==> src/rtl/pe_writeback.sv <==
// Writeback stage behind the butterfly PE: tracks issued butterflies through the PE
// latency, buffers the results with their addresses, and drains them to coefficient memory.
module pe_writeback #(
  parameter int unsigned data_width = 14,
  parameter int unsigned addr_width = 8,
  parameter int unsigned pe_latency = 6,
  parameter int unsigned fifo_depth = 8
) (
  input  logic                  clk,
  input  logic                  rst,
  input  logic                  in_valid,
  input  logic [addr_width-1:0] in_addr_u,
  input  logic [addr_width-1:0] in_addr_v,
  input  logic [data_width-1:0] bf_lower,
  input  logic [data_width-1:0] bf_upper,
  input  logic                  wr_ready,
  output logic                  wr_en,
  output logic [addr_width-1:0] wr_addr_a,
  output logic [data_width-1:0] wr_data_a,
  output logic [addr_width-1:0] wr_addr_b,
  output logic [data_width-1:0] wr_data_b,
  output logic                  issue_stall,
  output logic                  idle,
  output logic                  overflow
);

  // Stage 0 is the live issue; registered stages 1..pe_latency-1 follow it, so the
  // tap lines up with the PE result in the cycle it is pushed.
  localparam int unsigned n_stages = pe_latency - 1;
  localparam int unsigned ptr_w    = $clog2(fifo_depth);
  localparam int unsigned cnt_w    = $clog2(fifo_depth + 1);
  localparam int unsigned infl_w   = $clog2(pe_latency);
  localparam int unsigned sum_w    = $clog2(fifo_depth + pe_latency) + 1;

  typedef struct packed {
    logic [addr_width-1:0] addr_u;
    logic [data_width-1:0] data_u;
    logic [addr_width-1:0] addr_v;
    logic [data_width-1:0] data_v;
  } wb_entry_t;

  logic [n_stages-1:0]   dl_valid;
  logic [addr_width-1:0] dl_addr_u [n_stages];
  logic [addr_width-1:0] dl_addr_v [n_stages];

  wb_entry_t             fifo_mem [fifo_depth];
  logic [ptr_w-1:0]      wr_ptr;
  logic [ptr_w-1:0]      rd_ptr;
  logic [cnt_w-1:0]      count;
  logic [infl_w-1:0]     inflight;

  logic      tap_valid;
  logic      empty;
  logic      full;
  logic      push;
  logic      pop;
  logic      drop;
  wb_entry_t tap_entry;
  wb_entry_t head;

  // Address delay line; addresses only load on a real issue
  always_ff @(posedge clk or negedge rst) begin
    if (!rst) begin
      dl_valid <= '0;
      for (int unsigned i = 0; i < n_stages; i++) begin
        dl_addr_u[i] <= '0;
        dl_addr_v[i] <= '0;
      end
    end else begin
      dl_valid[0] <= in_valid;
      if (in_valid) begin
        dl_addr_u[0] <= in_addr_u;
        dl_addr_v[0] <= in_addr_v;
      end
      for (int unsigned i = 1; i < n_stages; i++) begin
        dl_valid[i]  <= dl_valid[i-1];
        dl_addr_u[i] <= dl_addr_u[i-1];
        dl_addr_v[i] <= dl_addr_v[i-1];
      end
    end
  end

  always_comb begin
    tap_valid        = dl_valid[n_stages-1];
    tap_entry.addr_u = dl_addr_u[n_stages-1];
    tap_entry.data_u = bf_lower;
    tap_entry.addr_v = dl_addr_v[n_stages-1];
    tap_entry.data_v = bf_upper;
  end

  always_comb begin
    inflight = '0;
    for (int unsigned i = 0; i < n_stages; i++) begin
      inflight = inflight + infl_w'(dl_valid[i]);
    end
  end

  // A full FIFO still accepts a push when the head leaves in the same cycle
  always_comb begin
    empty = (count == '0);
    full  = (count == cnt_w'(fifo_depth));
    pop   = !empty && wr_ready;
    push  = tap_valid && (!full || pop);
    drop  = tap_valid && full && !pop;
  end

  always_ff @(posedge clk) begin
    if (push) begin
      fifo_mem[wr_ptr] <= tap_entry;
    end
  end

  always_ff @(posedge clk or negedge rst) begin
    if (!rst) begin
      wr_ptr   <= '0;
      rd_ptr   <= '0;
      count    <= '0;
      overflow <= 1'b0;
    end else begin
      if (push) begin
        wr_ptr <= wr_ptr + ptr_w'(1);
      end
      if (pop) begin
        rd_ptr <= rd_ptr + ptr_w'(1);
      end
      if (push && !pop) begin
        count <= count + cnt_w'(1);
      end else if (pop && !push) begin
        count <= count - cnt_w'(1);
      end
      if (drop) begin
        overflow <= 1'b1;
      end
    end
  end

  // Show-ahead head; fields read zero whenever nothing is buffered
  always_comb begin
    head      = fifo_mem[rd_ptr];
    wr_en     = !empty;
    wr_addr_a = empty ? '0 : head.addr_u;
    wr_data_a = empty ? '0 : head.data_u;
    wr_addr_b = empty ? '0 : head.addr_v;
    wr_data_b = empty ? '0 : head.data_v;
  end

  always_comb begin
    issue_stall = (sum_w'(count) + sum_w'(inflight)) >= sum_w'(fifo_depth - 1);
    idle        = (inflight == '0) && empty;
  end

endmodule

==> config.mk <==
export PLATFORM = ihp-sg13g2
export DESIGN_NAME = pe_writeback
export DESIGN_NICKNAME = d
export VERILOG_FILES = /design/src/rtl/pe_writeback.sv
export SDC_FILE = /design/constraint.sdc
export NUM_CORES = 1
export LEC_CHECK = 0
export BUFFER_PORTS_ARGS = -buffer_cell sg13g2_buf_2
export CORE_ASPECT_RATIO = 1.2
export CORE_UTILIZATION = 54
export CTS_CLUSTER_DIAMETER = 30
export DETAILED_ROUTE_END_ITERATION = 10
export PLACE_DENSITY = 0.78
export SKIP_CTS_REPAIR_TIMING = 1
export SLEW_MARGIN = 20
export SYNTH_ARGS = -nofsm -noshare
export SYNTH_HDL_FRONTEND = slang
export SYNTH_SLANG_ARGS = --single-unit
==> constraint.sdc <==
create_clock -name clk -period 1.3 [get_ports clk]
set_input_delay 0.13 -clock clk [delete_from_list [all_inputs] [get_ports clk]]
set_output_delay 0.13 -clock clk [all_outputs]
set_load 0.1 [all_outputs]
After elaboration in Yosys (flattened, before gate mapping):

Memories as Yosys holds them, arrays and structs flattened.
Index checks and enable logic that the tools add are counted.

* flip-flop bits (word level): 96
* bits in writable memories: 352
* output and inout bits: 48
* logic and storage cells: 50
* memories kept: 1

* $add $sub $neg: 9
* $lt $le $gt $ge: 1
* equality and inequality tests: 1
* muxes and demuxes: 8
* reduce and logical (&&, ||, !) cells: 15

Memories
* fifo_mem: depth 8, width 44, read ports 1, clocked after Yosys merged registers in 0, write ports 1, RTL line 46 `wb_entry_t fifo_mem [fifo_depth];`

Operator list (number)
* 14-bit 2-to-1 mux: 2
* 8-bit 2-to-1 mux: 2
* 4-bit 2-to-1 mux: 2
* 1-bit logical AND: 7
* 3-bit by 1-bit adder with 3-bit output: 2
* 3-bit by 1-bit adder with 3-bit output (second input constant): 2
* 4-bit by 3-bit adder with 5-bit output: 1
* 5-bit by 3-bit >= comparator with 1-bit output (second input constant): 1
* 4-bit by 1-bit adder with 4-bit output (second input constant): 1
* 4-bit == test (second input constant): 1
* 1-bit zero test: 4
* 4-bit zero test: 1
* 4-bit by 1-bit subtractor with 4-bit output (second input constant): 1
* 2-bit by 1-bit adder with 3-bit output: 1
* 3-bit zero test: 1
* 1-bit by 1-bit adder with 2-bit output: 1
* 1-bit 2-to-1 mux: 2
* 2-bit nonzero test: 1
* 1-bit logical OR: 1

Longest topological paths before layout:

Gate-level depths: netlist (run 1).

* depth in word-level cells: 9
* mapped depth: 8
* gate-level depth less buffers: 5

Least setup slack after synthesis (run 1):

Ideal clock, no wire load.

* path kind: register to output
* start point: register count[1]
* end point: output idle
* arrival: 2271 ps
* path slack: -1101 ps
* stages on the path, launching flop included: 7
* path buffers: 2
* path through: dfrbpq_1 > buf_8 > or3_1 > nor2_1 > buf_1 > inv_1 > nor4_1

* word-level cells in the longest chain between the ends: 2

Ends and longest elaborated chain
* start, declared: RTL line 49 `logic [cnt_w-1:0] count;`
* start signal, assigned: RTL line 127 `count <= count + cnt_w'(1);`
* start signal, assigned: RTL line 129 `count <= count - cnt_w'(1);`
* 4-bit zero test: RTL line 100 `empty = (count == '0);`
* 1-bit logical AND: RTL line 149 `idle = (inflight == '0) && empty;`
* end, declared: RTL line 23 `output logic idle,`

No other way between the ends.

Worst setup path in the final report (run 1):

* start point: register rd_ptr[0]
* end point: output wr_data_a[11]

* word-level cells in the longest chain between the ends: 2

Ends and longest elaborated chain
* start, declared: RTL line 48 `logic [ptr_w-1:0] rd_ptr;`
* start signal, assigned: RTL line 124 `rd_ptr <= rd_ptr + ptr_w'(1);`
* memory read 8 x 44 bit
* 14-bit 2-to-1 mux: RTL line 142 `wr_data_a = empty ? '0 : head.data_u;`
* end, declared: RTL line 19 `output logic [data_width-1:0] wr_data_a,`

No other way between the ends.

==> flow_summary.toml, run 1 <==
[grt]
grt_pass1_wl_mm = 95.56
grt_pass1_vias = 12709
antenna_found_initial = 0
grt.total_usage_pct = 9.464
overflow = 0
grt_max_degree = 17

[worst_setup_path]
path_class = "register to primary output"
arrival_ns = 1.43
rr_worst_depth = 10
rr_startpoint = "count[2]"
critPathRequiredTime_ns = 1.17
crit_path_end_kind = "primary output"
rr_endpoint = "fifo_mem[3][21]"
rrSetupSlack_ns = -0.15
cp_max_fo = 8
start_kind = "register"

[placement]
place_inst = 1730
dpl_cell_area_um2 = 41980
numPortBuffers = 95
hpwl_mm = 42.11
gp_congestion = 0.4802

[power_and_ir_drop]
irDropWorstVdd_mv = 18.51
combPwrFrac_pct = 36.6
p_clk_share_pct = 27.2
power_leakage_uw = 1.552
powerDensity_nw_per_um2 = 1550
seq_power_share_pct = 36.3
p_sw_uw = 21370
internal_power_uw = 58880
swShare_pct = 26.63

[timing]
timing.fmax_ghz = 0.6422
worst_slew_pin_slew_ns = 0.2495
hold_viol = 0
drv_fanout = 1
slew_violations = 0
finalCritPeriodShare_pct = 119.8
skew_ns = 0.02056
slew_headroom_pct = 90.05
setup_viol_count_final = 377
rsz0062_at_grt = "true"
layout_setup_ws_ns = -0.2572
fin_setup_tns_ns = -32.12
post-route-min-period_ns = 1.557

[clock_tree]
clk_latency_ns = 0.34
cts_root_buffer = "buf_16"
cts_tree = "done"
cts_buffers = 121
cts_htree_levels = 4
clock_sinks = 448
clkSlewWorstSetupHoldPaths_ns = 0.02
clk_path_buf_depth = 3

[floorplanning]
die_h_um = 317.9
coreArea_um2 = 65790
start_util_pct = 54.75
die_area_um2 = 86090
tap_cells = 0
pin_count = 96
die_x_um = 270.8
fp-row-count = 74

[outcome]
violations = "fanout limit, setup timing"
status = "finished, violations left"

[min_path]
hp-class = "input pin to register"
min_to = "dl_addr_v[38]"
holdPathStages = 2
min_from = "in_valid"

[layout]
area_growth_pct = 43.73
fin_cells = 2028
final_design_area_no_fill_um2 = 51780
fillers = 1920
final_nets = 1987
n_antenna_cell = 0
drive_gt1_share_pct = 29.93

[synthesis]
synth.most_common_cell = "dfrbpq_1"
ys_seq_elements = 448
yosysSeqAreaShare_pct = 60.92
yosys.area.top_type = "dfrbpq_1"
synthTopCellsByArea = "dfrbpq_1, mux2_1, mux4_1, mux2_2, buf_8"
netlist_area_um2 = 36020
synth.avg_cell_area_um2 = 28.75
synth_flop_cell = "dfrbpq_1"
yosys_warnings = 1
yosysUniqueCellTypes = 32
synth_common_cells = "dfrbpq_1, mux2_1, mux2_2, mux4_1, buf_1"
syn_inst = 1253
synth_top_area_share_pct = 60.92

[routing]
wl_metal3_mm = 27.26
drt_iter0_drc = 761
wl_metal4_mm = 3.067
routed_wl_mm = 73.90
vias_per_cell = 6.140
vias = 12452
routedWlPerCell_um = 36.44
drc = 0
dr.pass1.iters = 5
ant_nets = 0
wl_metal2_mm = 43.56

[job]
maxCapViolations = 0
-- logic make-up after synthesis --
logic type	synth area share, %
AOI/OAI and AO/OA	1.617
xor gates and xnor gates	0.3626
buffers and inverters	5.379
DFF	60.92
muxes	28.44
other	0.02015
and+or+nand+nor	3.259
-- cells in the final DEF, fill, tap and decap left out, drive strengths merged --
| master | instances |
|---|---|
| buf | 470 |
| dfrbpq | 448 |
| mux2 | 371 |
| tiehi | 352 |
| mux4 | 88 |
| inv | 69 |
| nand2 | 52 |
| a21oi | 50 |
| nand2b | 49 |
| dlygate4sd3 | 21 |
| o21ai | 9 |
| xnor2 | 9 |
| nand3 | 7 |
| nor2 | 6 |
| nor3 | 5 |
| or2 | 4 |
| or3 | 2 |
| a21o | 2 |
| a22oi | 2 |
| nand4 | 2 |
| nand3b | 2 |
| nor2b | 2 |
| nor4 | 2 |
| and2 | 2 |
| and3 | 1 |
| and4 | 1 |
-- stage by stage --
stage          hold slack (ns)  utilization (%)  setup slack [ns]  power (uW)
2_1_floorplan           0.1622                -           -0.3985       44980
3_3_place_gp            0.1839            63.79          -0.07639       54800
3_5_place_dp            0.1842            63.81          -0.09443       55300
4_1_cts               -0.06222            74.14           -0.4322       77280
5_1_grt              0.0004582            78.70           -0.4129       82400
6_report               0.04842            78.70           -0.2572       80250
-- sequential cells by signal, indices dropped and copies added (netlist names) --
| register | count |
|---|---|
| count | 4 |
| dl_addr_u | 40 |
| dl_addr_v | 40 |
| dl_valid | 5 |
| fifo_mem | 352 |
| overflow | 1 |
| rd_ptr | 3 |
| wr_ptr | 3 |
-- area by class of cell --
type	count	area, um2	area share, %
Clock buffer	147	6320	12.21
Clock inverter	65	477.2	0.9216
Inverter	4	23.59	0.04555
Multi-Input combinational cell	668	12500	24.15
Sequential cell	448	21960	42.41
Tie cell	352	2555	4.934
Timing Repair Buffer	344	7938	15.33
-- worst max-delay path: stages (launching register included) --
cell and delay (ns):
dfrbpq_2 0.21, buf_16 0.10, buf_16 0.08, buf_16 0.08
mux4_1 0.22, nand2b_1 0.09, a21oi_2 0.16, buf_16 0.13
-- power groups by stage --
| stage | clock (uW) | sequential, uW | combinational [uW] |
|---|---|---|---|
| CTS | 21600 | 28900 | 26800 |
| finish | 21800 | 29100 | 29300 |
| detailed placement | 0 | 28900 | 26400 |
| global placement | 0 | 28600 | 26200 |
| floorplan | 0 | 27900 | 17100 |
| global route | 22400 | 29500 | 30500 |
-- how the worst max path moves through the flow --
stage                       to        start  cells after the start  slack [ns]
4_1_cts           wr_data_b[8]    rd_ptr[2]                      6       -0.43
6_report         wr_data_a[11]    rd_ptr[0]                      7       -0.26
5_1_grt          wr_data_a[11]    rd_ptr[0]                      7       -0.41
3_3_place_gp   fifo_mem[7][22]     count[1]                      7       -0.08
3_5_place_dp   fifo_mem[7][31]     count[1]                      7       -0.09
2_1_floorplan      issue_stall  dl_valid[0]                      6       -0.40
-- metal layers --
layer / vias to the layer above / share of wire (%) / global-route usage [%]
Metal5: - / 0.0081 / 0
Metal4: 4 / 4.2 / 0.1964
Metal3: 353 / 37 / 13.83
Metal2: 6014 / 59 / 24.87
Metal1: 6081 / - / -
(Power assumes the default switching activity.)
==> run 2: changes to the inputs <==
Settings changed: SKIP_LAST_GASP set to 1, SLEW_MARGIN 20 to not set.
==> run 2 against run 1 <==
  * The run still ends with fanout limit, setup timing unresolved
  * First-iteration DRC count grew 11%
  * Final area is essentially flat
  * Combinational power is essentially flat
  * Clock-buffer cell count is the same
  * Fmax grew 0.15%
  * Hold slack gained 0.0023 ns
  * Sequential power is essentially flat
  * Largest cell class unchanged
==> flow_summary.toml, run 2 (same netlist as run 1, synthesis figures left out) <==
[outcome]
status = "finished, violations left"
violations = "fanout limit, setup timing"

[min_path]
hp-class = "input pin to register"

[power_and_ir_drop]
internal_power_uw = 58870
irDropWorstVdd_mv = 21.35
power_leakage_uw = 1.556
p_clk_share_pct = 27.2
combPwrFrac_pct = 36.6
seq_power_share_pct = 36.2
swShare_pct = 26.77
p_sw_uw = 21520
powerDensity_nw_per_um2 = 1553

[grt]
grt_pass1_vias = 12709
grt_max_degree = 17
grt.total_usage_pct = 9.464
grt_pass1_wl_mm = 95.56
antenna_found_initial = 0
overflow = 0

[floorplanning]
coreArea_um2 = 65790
tap_cells = 0
die_h_um = 317.9
die_x_um = 270.8
start_util_pct = 54.75
fp-row-count = 74
pin_count = 96
die_area_um2 = 86090

[layout]
n_antenna_cell = 0
utilization_pct = 78.68
largest_reg_flops = 352
area_growth_pct = 43.70
top_register = "fifo_mem"
layout_commonest_cell = "dfrbpq_1"
drive_gt1_share_pct = 29.73
top_regs = "fifo_mem (352), dl_addr_u (40), dl_addr_v (40)"
final_nets = 1987
final_cell_mix = "dfrbpq_1, tiehi, mux2_1"
fillers = 1898

[clock_tree]
cts_root_buffer = "buf_16"
clock_sinks = 448
cts_buffers = 121
cts_htree_levels = 4
clkSlewWorstSetupHoldPaths_ns = 0.02
clk_path_buf_depth = 3
cts_tree = "done"
clk_latency_ns = 0.34

[worst_setup_path]
start_kind = "register"
crit_path_end_kind = "primary output"
critPathRequiredTime_ns = 1.17
path_class = "register to primary output"
arrival_ns = 1.42
cp_max_fo = 7

[routing]
drt_iter0_drc = 848
routed_wl_mm = 75.41
drc = 0
routedWlPerCell_um = 37.18
dr.pass1.iters = 4
vias_per_cell = 6.166
vias = 12505
ant_nets = 0

[timing]
rsz0062_at_grt = "true"
finalCritPeriodShare_pct = 119.6
skew_ns = 0.01821
layout_setup_ws_ns = -0.2548
worst_slew_pin_slew_ns = 0.2970
slew_violations = 0
timing.fmax_ghz = 0.6432
drv_fanout = 1
slew_headroom_pct = 88.16
hold_viol = 0
post-route-min-period_ns = 1.555
setup_viol_count_final = 397

[placement]
numPortBuffers = 95
place_ws_ns = -0.09443
gp_congestion = 0.4802
hpwl_mm = 42.11

[job]
maxCapViolations = 0
## run 2: changes by cell type in the layout (fill, tap and decap cells not counted)
cell and delta:
nand2_2 -2, buf_2 -2, nand2_1 +2, buf_1 +2
## run 2: layer usage
metal / GRT usage [%] / vias up / wire length (um)
Metal1: - / 6080 / -
Metal2: 24.87 / 6099 / 44680
Metal3: 13.83 / 324 / 27970
Metal4: 0.1964 / 2 / 2752
Metal5: 0 / - / 1
## run 2: worst paths after layout
path,startpoint,endpoint,slack [ns],cells past startpoint
max reg2reg,count[2],fifo_mem[1][2],-0.16,10
max,rd_ptr[0],wr_data_b[1],-0.25,7
min,in_valid,dl_addr_v[38],0.05,2
max in group asynchronous,rst,dl_addr_u[15],0.42,4
min in group asynchronous,rst,dl_valid[1],0.41,2
min reg2reg,dl_addr_v[31],dl_addr_v[23],0.19,0
## run 2: critical path, stage by stage (launching register included)
cell and delay, ns:
dfrbpq_2 0.21, buf_16 0.10, buf_1 0.09, buf_8 0.10
mux4_1 0.25, nand2b_1 0.09, a21oi_2 0.13, buf_16 0.12
## run 2: metrics by stage
| stage | setup TNS (ns) | cell area, um2 | hold slack [ns] | std cells | power [uW] |
|---|---|---|---|---|---|
| 5_1_grt | -80.97 | 51770 | -0.01638 | 2028 | 82530 |
| 6_report | -43.16 | 51770 | 0.05072 | 2028 | 80390 |
| 3_5_place_dp | -16.80 | 41980 | 0.1842 | 1730 | 55300 |
| 2_1_floorplan | -0.7918 | 38920 | 0.1622 | 1604 | 44980 |
| 4_1_cts | -52.70 | 48780 | -0.06222 | 1942 | 77280 |
| 3_3_place_gp | -9.552 | 41970 | 0.1839 | 1728 | 54800 |
## run 2: final cells by class
cell class,instances,area (um2),area share (%)
tie,352,2555,4.935
timing repair buffer,344,7934,15.33
multi-input combinational,668,12500,24.14
sequential,448,21960,42.42
clock inverter,65,477.2,0.9218
inverter,4,23.59,0.04556
clock buffer,147,6320,12.21
## run 2: power by group through the flow
stage	sequential, uW	combinational (uW)	clock [uW]
final	29100	29400	21900
after global routing	29500	30500	22500
after CTS	28900	26800	21600
after detailed placement	28900	26400	0
after global placement	28600	26200	0
after floorplan	27900	17100	0
==> run 3: changes to the inputs <==
Settings changed: GPL_TIMING_DRIVEN set to 0.
==> run 3 against run 2 <==
  * The flow still finishes with violations (fanout limit, setup timing)
  * Total power fell by 0.68%
  * Worst setup slack worse by 0.042 ns
  * Clock skew decreased by 0.0036 ns
==> flow_summary.toml, run 3 (same netlist as run 1, synthesis figures left out) <==
[timing]
whs_ns = 0.09727
slew_headroom_pct = 84.25
hold_viol = 0
layout_setup_ws_ns = -0.2967
timing.fmax_ghz = 0.6263
drv_fanout = 1
worst_slew_pin_slew_ns = 0.3950
finalCritPeriodShare_pct = 122.8
setup_viol_count_final = 399
post-route-min-period_ns = 1.597
rsz0062_at_grt = "true"
slew_violations = 0
skew_ns = 0.01463

[placement]
numPortBuffers = 66
gp_congestion = 0.4794
dpl_cell_area_um2 = 40180
place_inst = 1761
hpwl_mm = 46.54

[clock_tree]
clkSlewWorstSetupHoldPaths_ns = 0.02
clock_sinks = 448
clk_path_buf_depth = 3
clk_latency_ns = 0.34
cts_root_buffer = "buf_16"
cts_tree = "done"
cts_buffers = 127
cts_htree_levels = 4

[worst_setup_path]
path_class = "register to primary output"
slowest_delay_ns = 0.22
cp_max_fo = 8
start_kind = "register"
crit_path_end_kind = "primary output"
slowest_stage = "mux4_1"
worst_path_most_repeated_cell = "buf_16"
arrival_ns = 1.47
crit_chain = "buf_8 -> buf_16 -> buf_16 -> buf_16 -> mux4_1 -> nand2b_1 -> a21oi_2 -> buf_8"
critPathRequiredTime_ns = 1.17

[grt]
grt_max_degree = 17
antenna_found_initial = 0
grt_pass1_wl_mm = 98.32
grt_pass1_vias = 12612
overflow = 0
grt.total_usage_pct = 9.923

[min_path]
hp-class = "input pin to register"

[floorplanning]
fp-row-count = 74
start_util_pct = 54.75
coreArea_um2 = 65790
pin_count = 96
tap_cells = 0
die_area_um2 = 86090
die_x_um = 270.8
die_h_um = 317.9

[layout]
n_antenna_cell = 0
drive_gt1_share_pct = 28.94
fillers = 1817
final_design_area_no_fill_um2 = 52850
area_growth_pct = 46.72
final_nets = 2040
final_cell_mix = "dfrbpq_1, tiehi, mux2_1"
largest_reg_flops = 352
top_regs = "fifo_mem (352), dl_addr_u (40), dl_addr_v (40)"
layout_commonest_cell = "dfrbpq_1"
top_register = "fifo_mem"
fin_cells = 2080

[routing]
dr.pass1.iters = 5
vias_per_cell = 6.387
vias = 13285
drt_iter0_drc = 837
ant_nets = 0
drc = 0
routedWlPerCell_um = 40.63
routed_wl_mm = 84.52

[job]
maxCapViolations = 0

[power_and_ir_drop]
power_leakage_uw = 1.519
irDropWorstVdd_mv = 19.18
power_uw = 79840
powerDensity_nw_per_um2 = 1511

[outcome]
violations = "fanout limit, setup timing"
status = "finished, violations left"
==> run 3: cell count changes in the layout (fill, tap and decap cells not counted), moves of 9 or more <==
cell / delta
buf_8: +49
buf_1: +43
buf_2: -31
buf_4: -9
==> run 3: final cells by class <==
type | count | area (um2) | share of cell area, %
Sequential cell | 448 | 21960 | 41.55
Clock inverter | 65 | 442.7 | 0.8377
Inverter | 4 | 34.47 | 0.06523
Timing Repair Buffer | 268 | 6223 | 11.78
Buffer | 123 | 2671 | 5.053
Clock buffer | 152 | 6503 | 12.30
Tie cell | 352 | 2555 | 4.834
Multi-Input combinational cell | 668 | 12460 | 23.58
==> run 3: report_power, final <==
group	internal (uW)	switching, uW
Clock	16100	6300
Sequential	26600	2410
Combinational	15000	13400
==> run 3: stage by stage <==
step	util [%]	setup TNS [ns]	worst slack [ns]
detailed placement	61.08	-195.88	-0.9069
global placement	60.07	-58.04	-0.4784
finish	80.33	-85.38	-0.2967
CTS	71.63	-222.25	-1.304
floorplan	-	-0.7918	-0.3985
global route	80.33	-123.62	-0.4741
==> run 3: per-layer routing <==
| layer | wire length (um) | vias up | global-route usage [%] |
|---|---|---|---|
| Metal3 | 30580 | 463 | 14.52 |
| Metal5 | 1 | - | 0 |
| Metal1 | - | 6202 | - |
| Metal2 | 49610 | 6618 | 26.02 |
| Metal4 | 4322 | 2 | 0.2406 |
==> run 3: worst max-delay path, delay by kind of cell (launching register included) <==
family | cells | cell delay (ns)
simple gates | 1 | 0.12
compound gates | 1 | 0.12
mux | 1 | 0.22
buf+inv | 5 | 0.47
flops | 1 | 0.18
==> run 3: worst paths after layout <==
kind                       slack [ns]          start              end  depth (start not counted)
max                             -0.30      rd_ptr[0]     wr_data_b[3]                          8
min                               0.1    bf_lower[5]  fifo_mem[2][27]                          2
max reg2reg                     -0.29       count[0]   fifo_mem[5][1]                          9
min reg2reg                      0.19  dl_addr_u[26]    dl_addr_u[18]                          0
max in group asynchronous        0.04            rst    dl_addr_v[33]                          6
min in group asynchronous        0.39            rst    dl_addr_u[22]                          3
